File: config.mk
export PLATFORM = ihp-sg13g2
export DESIGN_NAME = seg7_scan_ctrl
export DESIGN_NICKNAME = d
export VERILOG_FILES = /design/src/rtl/seg7_pkg.sv /design/src/rtl/seg7_lzs_mask.sv /design/src/rtl/seg7_scan_ctrl.sv
export SDC_FILE = /design/constraint.sdc
export NUM_CORES = 1
export LEC_CHECK = 0
export BUFFER_PORTS_ARGS = -buffer_cell sg13g2_buf_2
export CAP_MARGIN = 20
export CELL_PAD_IN_SITES_DETAIL_PLACEMENT = 1
export CELL_PAD_IN_SITES_GLOBAL_PLACEMENT = 2
export CORE_MARGIN = 20
export CORE_UTILIZATION = 39
export CTS_BUF_LIST = sg13g2_buf_8
export CTS_CLUSTER_DIAMETER = 40
export DETAILED_ROUTE_END_ITERATION = 8
export GPL_ROUTABILITY_DRIVEN = 1
export PLACE_DENSITY = 0.76
export SETUP_SLACK_MARGIN = 0.2
export SLEW_MARGIN = 20
export SYNTH_ARGS = -nofsm -noshare
export SYNTH_HDL_FRONTEND = slang
export SYNTH_SLANG_ARGS = --single-unit
File: constraint.sdc
create_clock -name clk -period 2.5 [get_ports clk]
set_input_delay 0.125 -clock clk [delete_from_list [all_inputs] [get_ports clk]]
set_output_delay 0.125 -clock clk [all_outputs]
set_load 0.1 [all_outputs]
File: src/rtl/seg7_pkg.sv
// Shared types and constants for the multiplexed seven-segment scan controller.
// Segment vectors are {g,f,e,d,c,b,a}, active-low.
package seg7_pkg;

    localparam logic [6:0] SEG_BLANK = 7'h7F;

    // Index 0 is the rightmost 7-bit field.
    localparam logic [15:0][6:0] SEG_HEX_TABLE = {
        7'h0E, 7'h06, 7'h21, 7'h46, 7'h03, 7'h08, 7'h10, 7'h00,
        7'h78, 7'h02, 7'h12, 7'h19, 7'h30, 7'h24, 7'h79, 7'h40
    };

    typedef struct packed {
        logic [3:0] nibble;
        logic [6:0] raw;
        logic       raw_en;
        logic       dp;
        logic       blank;
    } digit_shadow_t;

    localparam digit_shadow_t SHADOW_RST = '{
        nibble: 4'h0, raw: 7'h00, raw_en: 1'b0, dp: 1'b0, blank: 1'b1
    };

    function automatic logic [6:0] seg7_hex(input logic [3:0] nib);
        return SEG_HEX_TABLE[nib];
    endfunction

endpackage

File: src/rtl/seg7_lzs_mask.sv
// Leading-zero suppression mask: marks hex-mode zero digits above the most
// significant digit that is non-zero or in raw mode. Digit 0 is never suppressed.
module seg7_lzs_mask #(
    parameter int NUM_DIGITS = 4
) (
    input  logic [4*NUM_DIGITS-1:0] nibbles_i,
    input  logic [NUM_DIGITS-1:0]   raw_en_i,
    input  logic                    lzs_en_i,
    output logic [NUM_DIGITS-1:0]   suppress_o
);

    always_comb begin
        logic leading;
        leading    = lzs_en_i;
        suppress_o = '0;
        for (int i = NUM_DIGITS - 1; i >= 1; i--) begin
            if (leading && !raw_en_i[i] && (nibbles_i[4*i +: 4] == 4'h0)) begin
                suppress_o[i] = 1'b1;
            end else begin
                leading = 1'b0;
            end
        end
    end

endmodule

File: src/rtl/seg7_scan_ctrl.sv
// Multiplexed common-anode seven-segment scanner with PWM brightness, dead time
// between digits and frame-synchronous shadow updates.
module seg7_scan_ctrl
    import seg7_pkg::*;
#(
    parameter int NUM_DIGITS = 4,
    parameter int CLK_HZ     = 100_000_000,
    parameter int REFRESH_HZ = 1000,
    parameter int BRIGHT_W   = 4,
    parameter int DEAD_CYC   = 16
) (
    input  logic                    clk,
    input  logic                    rst,
    input  logic                    load,
    input  logic [4*NUM_DIGITS-1:0] value,
    input  logic [7*NUM_DIGITS-1:0] raw_seg,
    input  logic [NUM_DIGITS-1:0]   raw_en,
    input  logic [NUM_DIGITS-1:0]   dp_in,
    input  logic [NUM_DIGITS-1:0]   blank,
    input  logic                    lzs_en,
    input  logic [BRIGHT_W-1:0]     brightness,
    output logic [NUM_DIGITS-1:0]   an,
    output logic [6:0]              seg,
    output logic                    dp,
    output logic                    frame_tick
);

    localparam int          DIGIT_CYC   = CLK_HZ / (REFRESH_HZ * NUM_DIGITS);
    localparam int          SLOT_W      = $clog2(DIGIT_CYC);
    localparam int          IDX_W       = $clog2(NUM_DIGITS);
    localparam logic [31:0] DIGIT_CYC_W = 32'(DIGIT_CYC);
    localparam logic [31:0] DEAD_LIM    = 32'(DEAD_CYC);

    if (DIGIT_CYC <= DEAD_CYC || DIGIT_CYC < 2) begin : g_bad_timing
        $error("seg7_scan_ctrl: digit slot must exceed the dead time and be at least 2 cycles");
    end
    if (NUM_DIGITS < 2 || NUM_DIGITS > 8) begin : g_bad_digits
        $error("seg7_scan_ctrl: NUM_DIGITS must be in 2..8");
    end

    logic [SLOT_W-1:0] slot_cnt_q, slot_cnt_d;
    logic [IDX_W-1:0]  digit_idx_q, digit_idx_d;

    digit_shadow_t [NUM_DIGITS-1:0] act_q, act_d, pend_q, pend_d, load_shadow;
    logic act_lzs_q, act_lzs_d, pend_lzs_q, pend_lzs_d, pend_flag_q, pend_flag_d;

    logic [NUM_DIGITS-1:0] an_q, an_d;
    logic [6:0]            seg_q, seg_d;
    logic                  dp_q, dp_d, frame_tick_q, frame_tick_d;

    logic                    slot_wrap, frame_wrap;
    logic [4*NUM_DIGITS-1:0] act_nibbles;
    logic [NUM_DIGITS-1:0]   act_raw_en, suppress;
    logic [31:0]             on_end, slot_ext;
    digit_shadow_t           cur;

    always_comb begin
        act_nibbles = '0;
        act_raw_en  = '0;
        load_shadow = '0;
        for (int i = 0; i < NUM_DIGITS; i++) begin
            act_nibbles[4*i +: 4] = act_q[i].nibble;
            act_raw_en[i]         = act_q[i].raw_en;
            load_shadow[i]        = '{nibble: value[4*i +: 4], raw: raw_seg[7*i +: 7],
                                      raw_en: raw_en[i], dp: dp_in[i], blank: blank[i]};
        end
    end

    seg7_lzs_mask #(.NUM_DIGITS(NUM_DIGITS)) u_lzs (
        .nibbles_i  (act_nibbles),
        .raw_en_i   (act_raw_en),
        .lzs_en_i   (act_lzs_q),
        .suppress_o (suppress)
    );

    always_comb begin
        slot_wrap  = (slot_cnt_q == SLOT_W'(DIGIT_CYC - 1));
        frame_wrap = slot_wrap && (digit_idx_q == IDX_W'(NUM_DIGITS - 1));

        slot_cnt_d  = slot_wrap ? '0 : slot_cnt_q + 1'b1;
        digit_idx_d = digit_idx_q;
        if (slot_wrap) begin
            digit_idx_d = frame_wrap ? '0 : digit_idx_q + 1'b1;
        end

        // Boundary swap is applied before the load so a load in the boundary
        // cycle becomes the next pending frame rather than being dropped.
        act_d       = act_q;
        act_lzs_d   = act_lzs_q;
        pend_d      = pend_q;
        pend_lzs_d  = pend_lzs_q;
        pend_flag_d = pend_flag_q;
        if (frame_wrap && pend_flag_q) begin
            act_d       = pend_q;
            act_lzs_d   = pend_lzs_q;
            pend_flag_d = 1'b0;
        end
        if (load) begin
            pend_d      = load_shadow;
            pend_lzs_d  = lzs_en;
            pend_flag_d = 1'b1;
        end

        on_end   = ((32'(brightness) + 32'd1) * DIGIT_CYC_W) >> BRIGHT_W;
        slot_ext = 32'(slot_cnt_q);
        an_d     = '1;
        if (slot_ext >= DEAD_LIM && slot_ext < on_end) begin
            an_d = ~(NUM_DIGITS'(1) << digit_idx_q);
        end

        cur = act_q[digit_idx_q];
        if (cur.blank) begin
            seg_d = SEG_BLANK;
            dp_d  = 1'b1;
        end else begin
            dp_d = ~cur.dp;
            if (suppress[digit_idx_q]) begin
                seg_d = SEG_BLANK;
            end else if (cur.raw_en) begin
                seg_d = cur.raw;
            end else begin
                seg_d = seg7_hex(cur.nibble);
            end
        end

        frame_tick_d = frame_wrap;
    end

    always_ff @(posedge clk or posedge rst) begin
        if (rst) begin
            slot_cnt_q   <= '0;
            digit_idx_q  <= '0;
            act_q        <= {NUM_DIGITS{SHADOW_RST}};
            pend_q       <= {NUM_DIGITS{SHADOW_RST}};
            act_lzs_q    <= 1'b0;
            pend_lzs_q   <= 1'b0;
            pend_flag_q  <= 1'b0;
            an_q         <= '1;
            seg_q        <= SEG_BLANK;
            dp_q         <= 1'b1;
            frame_tick_q <= 1'b0;
        end else begin
            slot_cnt_q   <= slot_cnt_d;
            digit_idx_q  <= digit_idx_d;
            act_q        <= act_d;
            pend_q       <= pend_d;
            act_lzs_q    <= act_lzs_d;
            pend_lzs_q   <= pend_lzs_d;
            pend_flag_q  <= pend_flag_d;
            an_q         <= an_d;
            seg_q        <= seg_d;
            dp_q         <= dp_d;
            frame_tick_q <= frame_tick_d;
        end
    end

    assign an         = an_q;
    assign seg        = seg_q;
    assign dp         = dp_q;
    assign frame_tick = frame_tick_q;

endmodule

==> impl_metrics.py, run 1 <==
metrics = {
    "timing": {
        "clock.fmax_mhz": 561,
        "post-route-min-period_ns": 1.78,
        "period_share": 0.713,
        "rsz0062_at_grt": "false",
        "finalHoldViolCount": 0,
        "worst_pin_slew_ns": 0.406,
        "maxSlewViolCount": 0,
        "tns_ns": 0,
        "drv_fanout": 1,
        "setup_violations": 0,
        "finalClockSkew_ns": 0.00972,
        "setup_ws_ns": 0.719,
        "slew_headroom": 0.838,
    },
    "global_routing": {
        "grt_pass1_wl_um": 36700,
        "antenna_found_initial": 0,
        "grt_usage": 0.0650,
        "grt_start_max_net_pins": 17,
        "grt_overflow": 0,
        "grt_pass1_vias": 5443,
    },
    "floorplan": {
        "coreArea_um2": 32100,
        "n_tap_cell": 0,
        "io_pins": 77,
        "die_w_um": 221,
        "die_area_um2": 48800,
        "rows": 47,
        "die_h_um": 221,
        "start_util": 0.398,
    },
    "final_layout": {
        "fin_nets": 843,
        "nFillCells": 2010,
        "instances_no_fill": 792,
        "drive_gt1_frac": 0.164,
        "syn2layout_area_growth_pct": 20.8,
        "n_antenna_cell": 0,
    },
    "pwr": {
        "power_density_nw_per_um2": 368,
        "power.internal_mw": 4.80,
        "p_sw_frac": 0.154,
        "netSwitchingPower_mw": 0.875,
        "leakagePower_nw": 1090,
        "p_seq_frac": 0.571,
        "ir_drop_mv": 4.44,
        "p_clk_frac": 0.384,
        "total_power_mw": 5.68,
        "combPwrFrac": 0.045,
    },
    "setup_path": {
        "startpoint_type": "flip-flop",
        "crit_buf_inv": 2,
        "slowest_delay_ns": 0.24,
        "path_cells": "and3_1, nand4_1, nor4_2, and3_2, nand2_2, buf_1, buf_1, mux2_1",
        "cp_data_required_time_ns": 2.68,
        "crit_slowest_cell": "dfrbpq_1",
        "r2r_cells": 8,
        "r2r-end": "act_nibbles[14]$_DFFE_PP0P_",
        "worst-path-max-fanout": 8,
        "critPathTopFamily": "simple AND/OR/NAND/NOR gates",
        "critPathMostFrequentCell": "buf_1",
        "ff2ff_setup_slack_ns": 0.72,
        "cp-end-kind": "flip-flop",
        "r2r-start": "slot_cnt_q[1]$_DFF_PP0_",
        "critPathArrivalTime_ns": 1.96,
        "crit_type": "reg2reg",
    },
    "synth": {
        "ys_top_cells_by_count": "dfrbpq_1, mux2_1, buf_1",
        "ys_types": 33,
        "synthFlopType": "dfrbpq_1",
        "yosys.area.top_type": "dfrbpq_1",
        "synth_cells": 587,
        "yosys_register_bits": 145,
        "yosys_warnings": 1,
        "synthTopCellsByArea": "dfrbpq_1, mux2_1, mux4_1, o21ai_1, buf_1",
        "ys_seq_area_frac": 0.556,
        "yosysMostFrequentCell": "dfrbpq_1",
        "synth_nets": 651,
        "avgSynthCellArea_um2": 21.8,
        "synthDominantCellAreaShare": 0.556,
        "synth_area_um2": 12800,
    },
    "route": {
        "first_pass_iters": 5,
        "first_iter_violations": 179,
        "via_per_inst": 6.12,
        "wl_metal2_um": 13400,
        "vias": 4846,
        "ant_nets": 0,
        "routed-wl-metal4_um": 345,
        "dr_wl_metal3_um": 9970,
        "wl_per_cell_um": 30.0,
        "drcViolationCount": 0,
        "postRouteWirelength_um": 23700,
    },
    "placement": {
        "dp_slack_ns": 0.651,
        "place_hpwl_um": 18000,
        "gp_congestion": 0.515,
        "dp.cells": 679,
        "portBuffers": 76,
    },
    "clock_network": {
        "clock_latency_ns": 0.31,
        "numCtsBuffers": 49,
        "cts_resized": 0,
        "clkTransAtPathRegs_ns": 0.02,
        "tritoncts": "built",
        "root_buffer": "buf_8",
        "cts_buffer_depth": 3,
        "h-tree-depth": 5,
        "cts_setup_buffers": 0,
        "clkSinkCount": 145,
        "hold_buffers": 33,
    },
    "run_status": {
        "outcome": "finished, violations left",
        "violations": "max-fanout violations",
    },
    "flow_run": {
        "drv_cap": 0,
    },
    "worst_hold_path": {
        "hold_end": "pend_q[31]$_DFFE_PP0P_",
        "min_path_type": "in2reg",
        "worstHoldStart": "raw_seg[14]",
        "worstHoldPathCells": 2,
    },
}
logic make-up (layout without fill, tap and decap cells):
group | Yosys count | count (layout) | synth area share
xor+xnor | 24 | 24 | 0.0273
compound gates | 85 | 85 | 0.0674
flops | 145 | 145 | 0.556
buf+inv | 81 | 286 | 0.0564
simple gates | 122 | 122 | 0.0864
mux | 130 | 130 | 0.207
through the flow:
| stage | utilization | hold slack (ns) | cell area [µm²] |
|---|---|---|---|
| global placement | 0.418 | 0.267 | 13400 |
| finish | 0.481 | 0.0183 | 15400 |
| detailed placement | 0.418 | 0.269 | 13400 |
| global route | 0.481 | 0.000141 | 15400 |
| floorplan | - | 0.201 | 12800 |
| CTS | 0.473 | 0.0000588 | 15200 |
worst max-delay path by stage:
| stage | end | slack, ns | startpoint | depth (start not counted) |
|---|---|---|---|---|
| 6_report | act_nibbles[14]$_DFFE_PP0P_ | 0.72 | slot_cnt_q[1]$_DFF_PP0_ | 8 |
| 5_1_grt | act_q[34]$_DFFE_PP0P_ | 0.62 | slot_cnt_q[1]$_DFF_PP0_ | 8 |
| 4_1_cts | act_q[34]$_DFFE_PP0P_ | 0.69 | slot_cnt_q[1]$_DFF_PP0_ | 8 |
| 3_5_place_dp | an[0]$_DFF_PP1_ | 0.65 | brightness[3] | 10 |
| 3_3_place_gp | an[1]$_DFF_PP1_ | 0.67 | brightness[1] | 10 |
| 2_1_floorplan | act_lzs_q$_DFFE_PP0P_ | 0.90 | rst | 1 |
metal layers:
metal,GRT usage,vias to the layer above,share of wire
Metal4,0.000727,0,0.015
Metal5,0,-,0
Metal2,0.165,2204,0.57
Metal1,-,2593,-
Metal3,0.101,49,0.42
sequential cells by signal (all words and copies together), names as in the netlist:
name,flops
dp,1
act_lzs_q,1
pend_q,56
act_nibbles,16
pend_lzs_q,1
seg,7
slot_cnt_q,15
an,4
digit_idx_q,2
frame_tick,1
act_q,40
pend_flag_q,1
layout by cell type (no fill, tap or decap), drive strengths merged:
| cell type | netlist | routed |
|---|---|---|
| a21o | 7 | 7 |
| a21oi | 27 | 27 |
| a221oi | 9 | 9 |
| a22oi | 9 | 9 |
| and2 | 8 | 8 |
| and3 | 5 | 5 |
| and4 | 2 | 2 |
| buf | 50 | 191 |
| dfrbpq | 145 | 145 |
| dlygate4sd3 | 0 | 49 |
| inv | 31 | 46 |
| mux2 | 116 | 116 |
| mux4 | 14 | 14 |
| nand2 | 25 | 25 |
| nand2b | 12 | 12 |
| nand3 | 7 | 7 |
| nand3b | 3 | 3 |
| nand4 | 3 | 3 |
| nor2 | 27 | 27 |
| nor2b | 10 | 10 |
| nor3 | 6 | 6 |
| nor4 | 9 | 9 |
| o21ai | 33 | 33 |
| or2 | 4 | 4 |
| or3 | 1 | 1 |
| xnor2 | 17 | 17 |
| xor2 | 7 | 7 |
final cells by class:
type,instances,area (µm²),share of cell area
clock inverters,15,81.6,0.00529
repair buffers,191,1970,0.128
flip-flops and latches,145,7100,0.460
clock buffers,49,1160,0.0749
multi-input cells,361,4950,0.321
inverters,31,171,0.0111
power groups by stage:
| stage | logic (mW) | clock network [mW] | registers [mW] |
|---|---|---|---|
| after floorplan | 0.137 | 0 | 3.26 |
| after global placement | 0.205 | 0 | 3.27 |
| after detailed placement | 0.210 | 0 | 3.27 |
| after CTS | 0.242 | 2.21 | 3.24 |
| after global routing | 0.282 | 2.32 | 3.25 |
| final | 0.257 | 2.18 | 3.24 |
worst register-to-register path: stages (launching register included):
cell,delay [ns]
dfrbpq_1,0.24
and3_1,0.22
nand4_1,0.17
nor4_2,0.14
and3_2,0.19
nand2_2,0.15
buf_1,0.19
buf_1,0.21
mux2_1,0.17
(Power assumes the default switching activity.)
==> inputs of run 2 (changes only) <==
Clock period 2.5 ns to 1.55 ns, I/O delays scaled along.
==> run 2 against run 1 <==
Effect of this change:
- the run still ends with max-fanout violations unresolved
- via count up 8.2%
- sequential power is 61% higher
- combinational power increased by 74%
- clock power rose by 61%
- flip-flop and latch count did not move
- hold slack better by 0.13 ns
- wire length up 8.0%
- worst setup slack worse by 0.58 ns
- fmax up 26%
- die area is the same
- critical path type unchanged
- critical endpoint is now act_q[23]$_DFFE_PP0P_
- largest power group unchanged
==> impl_metrics.py, run 2 (synthesized netlist as in run 1, its figures left out) <==
metrics = {
    "setup_path": {
        "r2r-start": "slot_cnt_q[6]$_DFF_PP0_",
        "startpoint_type": "flip-flop",
        "crit_type": "reg2reg",
        "ff2ff_setup_slack_ns": 0.14,
        "worst-path-max-fanout": 8,
        "r2r_cells": 9,
        "critPathArrivalTime_ns": 1.60,
        "cp-end-kind": "flip-flop",
        "r2r-end": "act_q[23]$_DFFE_PP0P_",
        "cp_data_required_time_ns": 1.74,
    },
    "clock_network": {
        "clkSinkCount": 145,
        "tritoncts": "built",
        "cts_buffer_depth": 3,
        "root_buffer": "buf_8",
        "clock_latency_ns": 0.31,
        "numCtsBuffers": 49,
        "clkTransAtPathRegs_ns": 0.03,
        "h-tree-depth": 5,
    },
    "final_layout": {
        "n_antenna_cell": 0,
        "syn2layout_area_growth_pct": 29.8,
        "largest_register_ffs": 56,
        "finish.utilization": 0.517,
        "drive_gt1_frac": 0.220,
        "layout_common_cells": "dfrbpq_1, mux2_1, buf_2",
        "final_area_um2": 16600,
        "top_register": "pend_q",
        "final_common_cell": "dfrbpq_1",
        "fin_nets": 920,
        "nFillCells": 1963,
        "regArea_um2": 7110,
        "multiInputGateArea_um2": 5000,
    },
    "floorplan": {
        "io_pins": 77,
        "die_area_um2": 48800,
        "coreArea_um2": 32100,
        "n_tap_cell": 0,
        "die_h_um": 221,
        "die_w_um": 221,
        "rows": 47,
        "start_util": 0.398,
    },
    "timing": {
        "slew_headroom": 0.872,
        "tns_ns": 0,
        "finalClockSkew_ns": 0.0239,
        "post-route-min-period_ns": 1.41,
        "maxSlewViolCount": 0,
        "setup_violations": 0,
        "holdWs_ns": 0.149,
        "worst_pin_slew_ns": 0.322,
        "finalHoldViolCount": 0,
        "rsz0062_at_grt": "true",
        "clock.fmax_mhz": 710,
        "drv_fanout": 1,
        "period_share": 0.909,
    },
    "route": {
        "first_pass_iters": 4,
        "first_iter_violations": 209,
        "postRouteWirelength_um": 25600,
        "wl_per_cell_um": 29.5,
        "drcViolationCount": 0,
        "ant_nets": 0,
        "via_per_inst": 6.04,
        "vias": 5245,
    },
    "pwr": {
        "ir_drop_mv": 11.0,
        "total_power_mw": 9.20,
        "leakagePower_nw": 1030,
        "power_density_nw_per_um2": 555,
    },
    "run_status": {
        "outcome": "finished, violations left",
        "violations": "max-fanout violations",
    },
    "global_routing": {
        "grt.busiest_layer": "Metal2",
        "grt_pass1_vias": 5640,
        "metal4_usage": 0,
        "grt_usage": 0.0691,
        "grt_overflow": 0,
        "grt_util_metal3": 0.103,
        "grt_pass1_wl_um": 39000,
        "antenna_found_initial": 0,
        "grt_start_max_net_pins": 17,
        "use_metal2": 0.182,
    },
    "worst_hold_path": {
        "min_path_type": "in2async",
    },
    "placement": {
        "place_hpwl_um": 18600,
        "portBuffers": 76,
        "gp_congestion": 0.516,
        "dpl_cell_area_um2": 13700,
    },
    "flow_run": {
        "drv_cap": 0,
    },
}
## run 2: worst max-delay path, stage by stage, from the launching register on
cell	delay, ns
dfrbpq_1	0.22
nor2_1	0.17
nand2_2	0.09
nor4_2	0.15
and3_2	0.19
nand2_2	0.06
buf_1	0.09
buf_8	0.09
buf_8	0.09
mux2_1	0.14
## run 2: report_power, final
part / switching [mW] / internal [mW]
Combinational: 0.187 / 0.259
Sequential: 0.0583 / 5.17
Clock: 1.19 / 2.34
Total: 1.43 / 7.77
## run 2: worst max-delay path by stage
stage / startpoint / endpoint / slack (ns)
finish: slot_cnt_q[6]$_DFF_PP0_ / act_q[23]$_DFFE_PP0P_ / 0.14
global route: slot_cnt_q[10]$_DFF_PP0_ / act_q[17]$_DFFE_PP0P_ / 0.04
CTS: slot_cnt_q[0]$_DFF_PP0_ / act_q[50]$_DFFE_PP0P_ / 0.18
detailed placement: slot_cnt_q[2]$_DFF_PP0_ / act_q[28]$_DFFE_PP1P_ / 0.07
global placement: slot_cnt_q[2]$_DFF_PP0_ / act_q[0]$_DFFE_PP1P_ / 0.12
floorplan: slot_cnt_q[1]$_DFF_PP0_ / act_nibbles[13]$_DFFE_PP0P_ / -0.02
## run 2: area by class of cell
class	count	area share
Sequential cell	145	0.429
Timing Repair Buffer	268	0.184
Clock buffer	49	0.0697
Multi-Input combinational cell	361	0.302
Clock inverter	15	0.00492
Inverter	31	0.0111
## run 2: through the flow
step,setup slack [ns],cells
after floorplan,-0.0190,587
after global placement,0.121,708
after detailed placement,0.0674,708
after CTS,0.181,838
after global routing,0.0385,869
final,0.141,869
## run 2: layer usage
metal   routed length, µm  part of all wire  vias up
Metal5                  6           0.00023        -
Metal3              10400              0.40       64
Metal2              14900              0.58     2426
Metal4                343             0.013        2
Metal1                  -                 -     2753
## run 2: repair_timing
item	CTS	global route
setup endpoints to repair	68	66
hold buffers	57	1
setup buffers	9	30
pin swaps	8	23
endpoints found under the hold margin	57	1
gates resized for setup	25	41
gates cloned	0	0
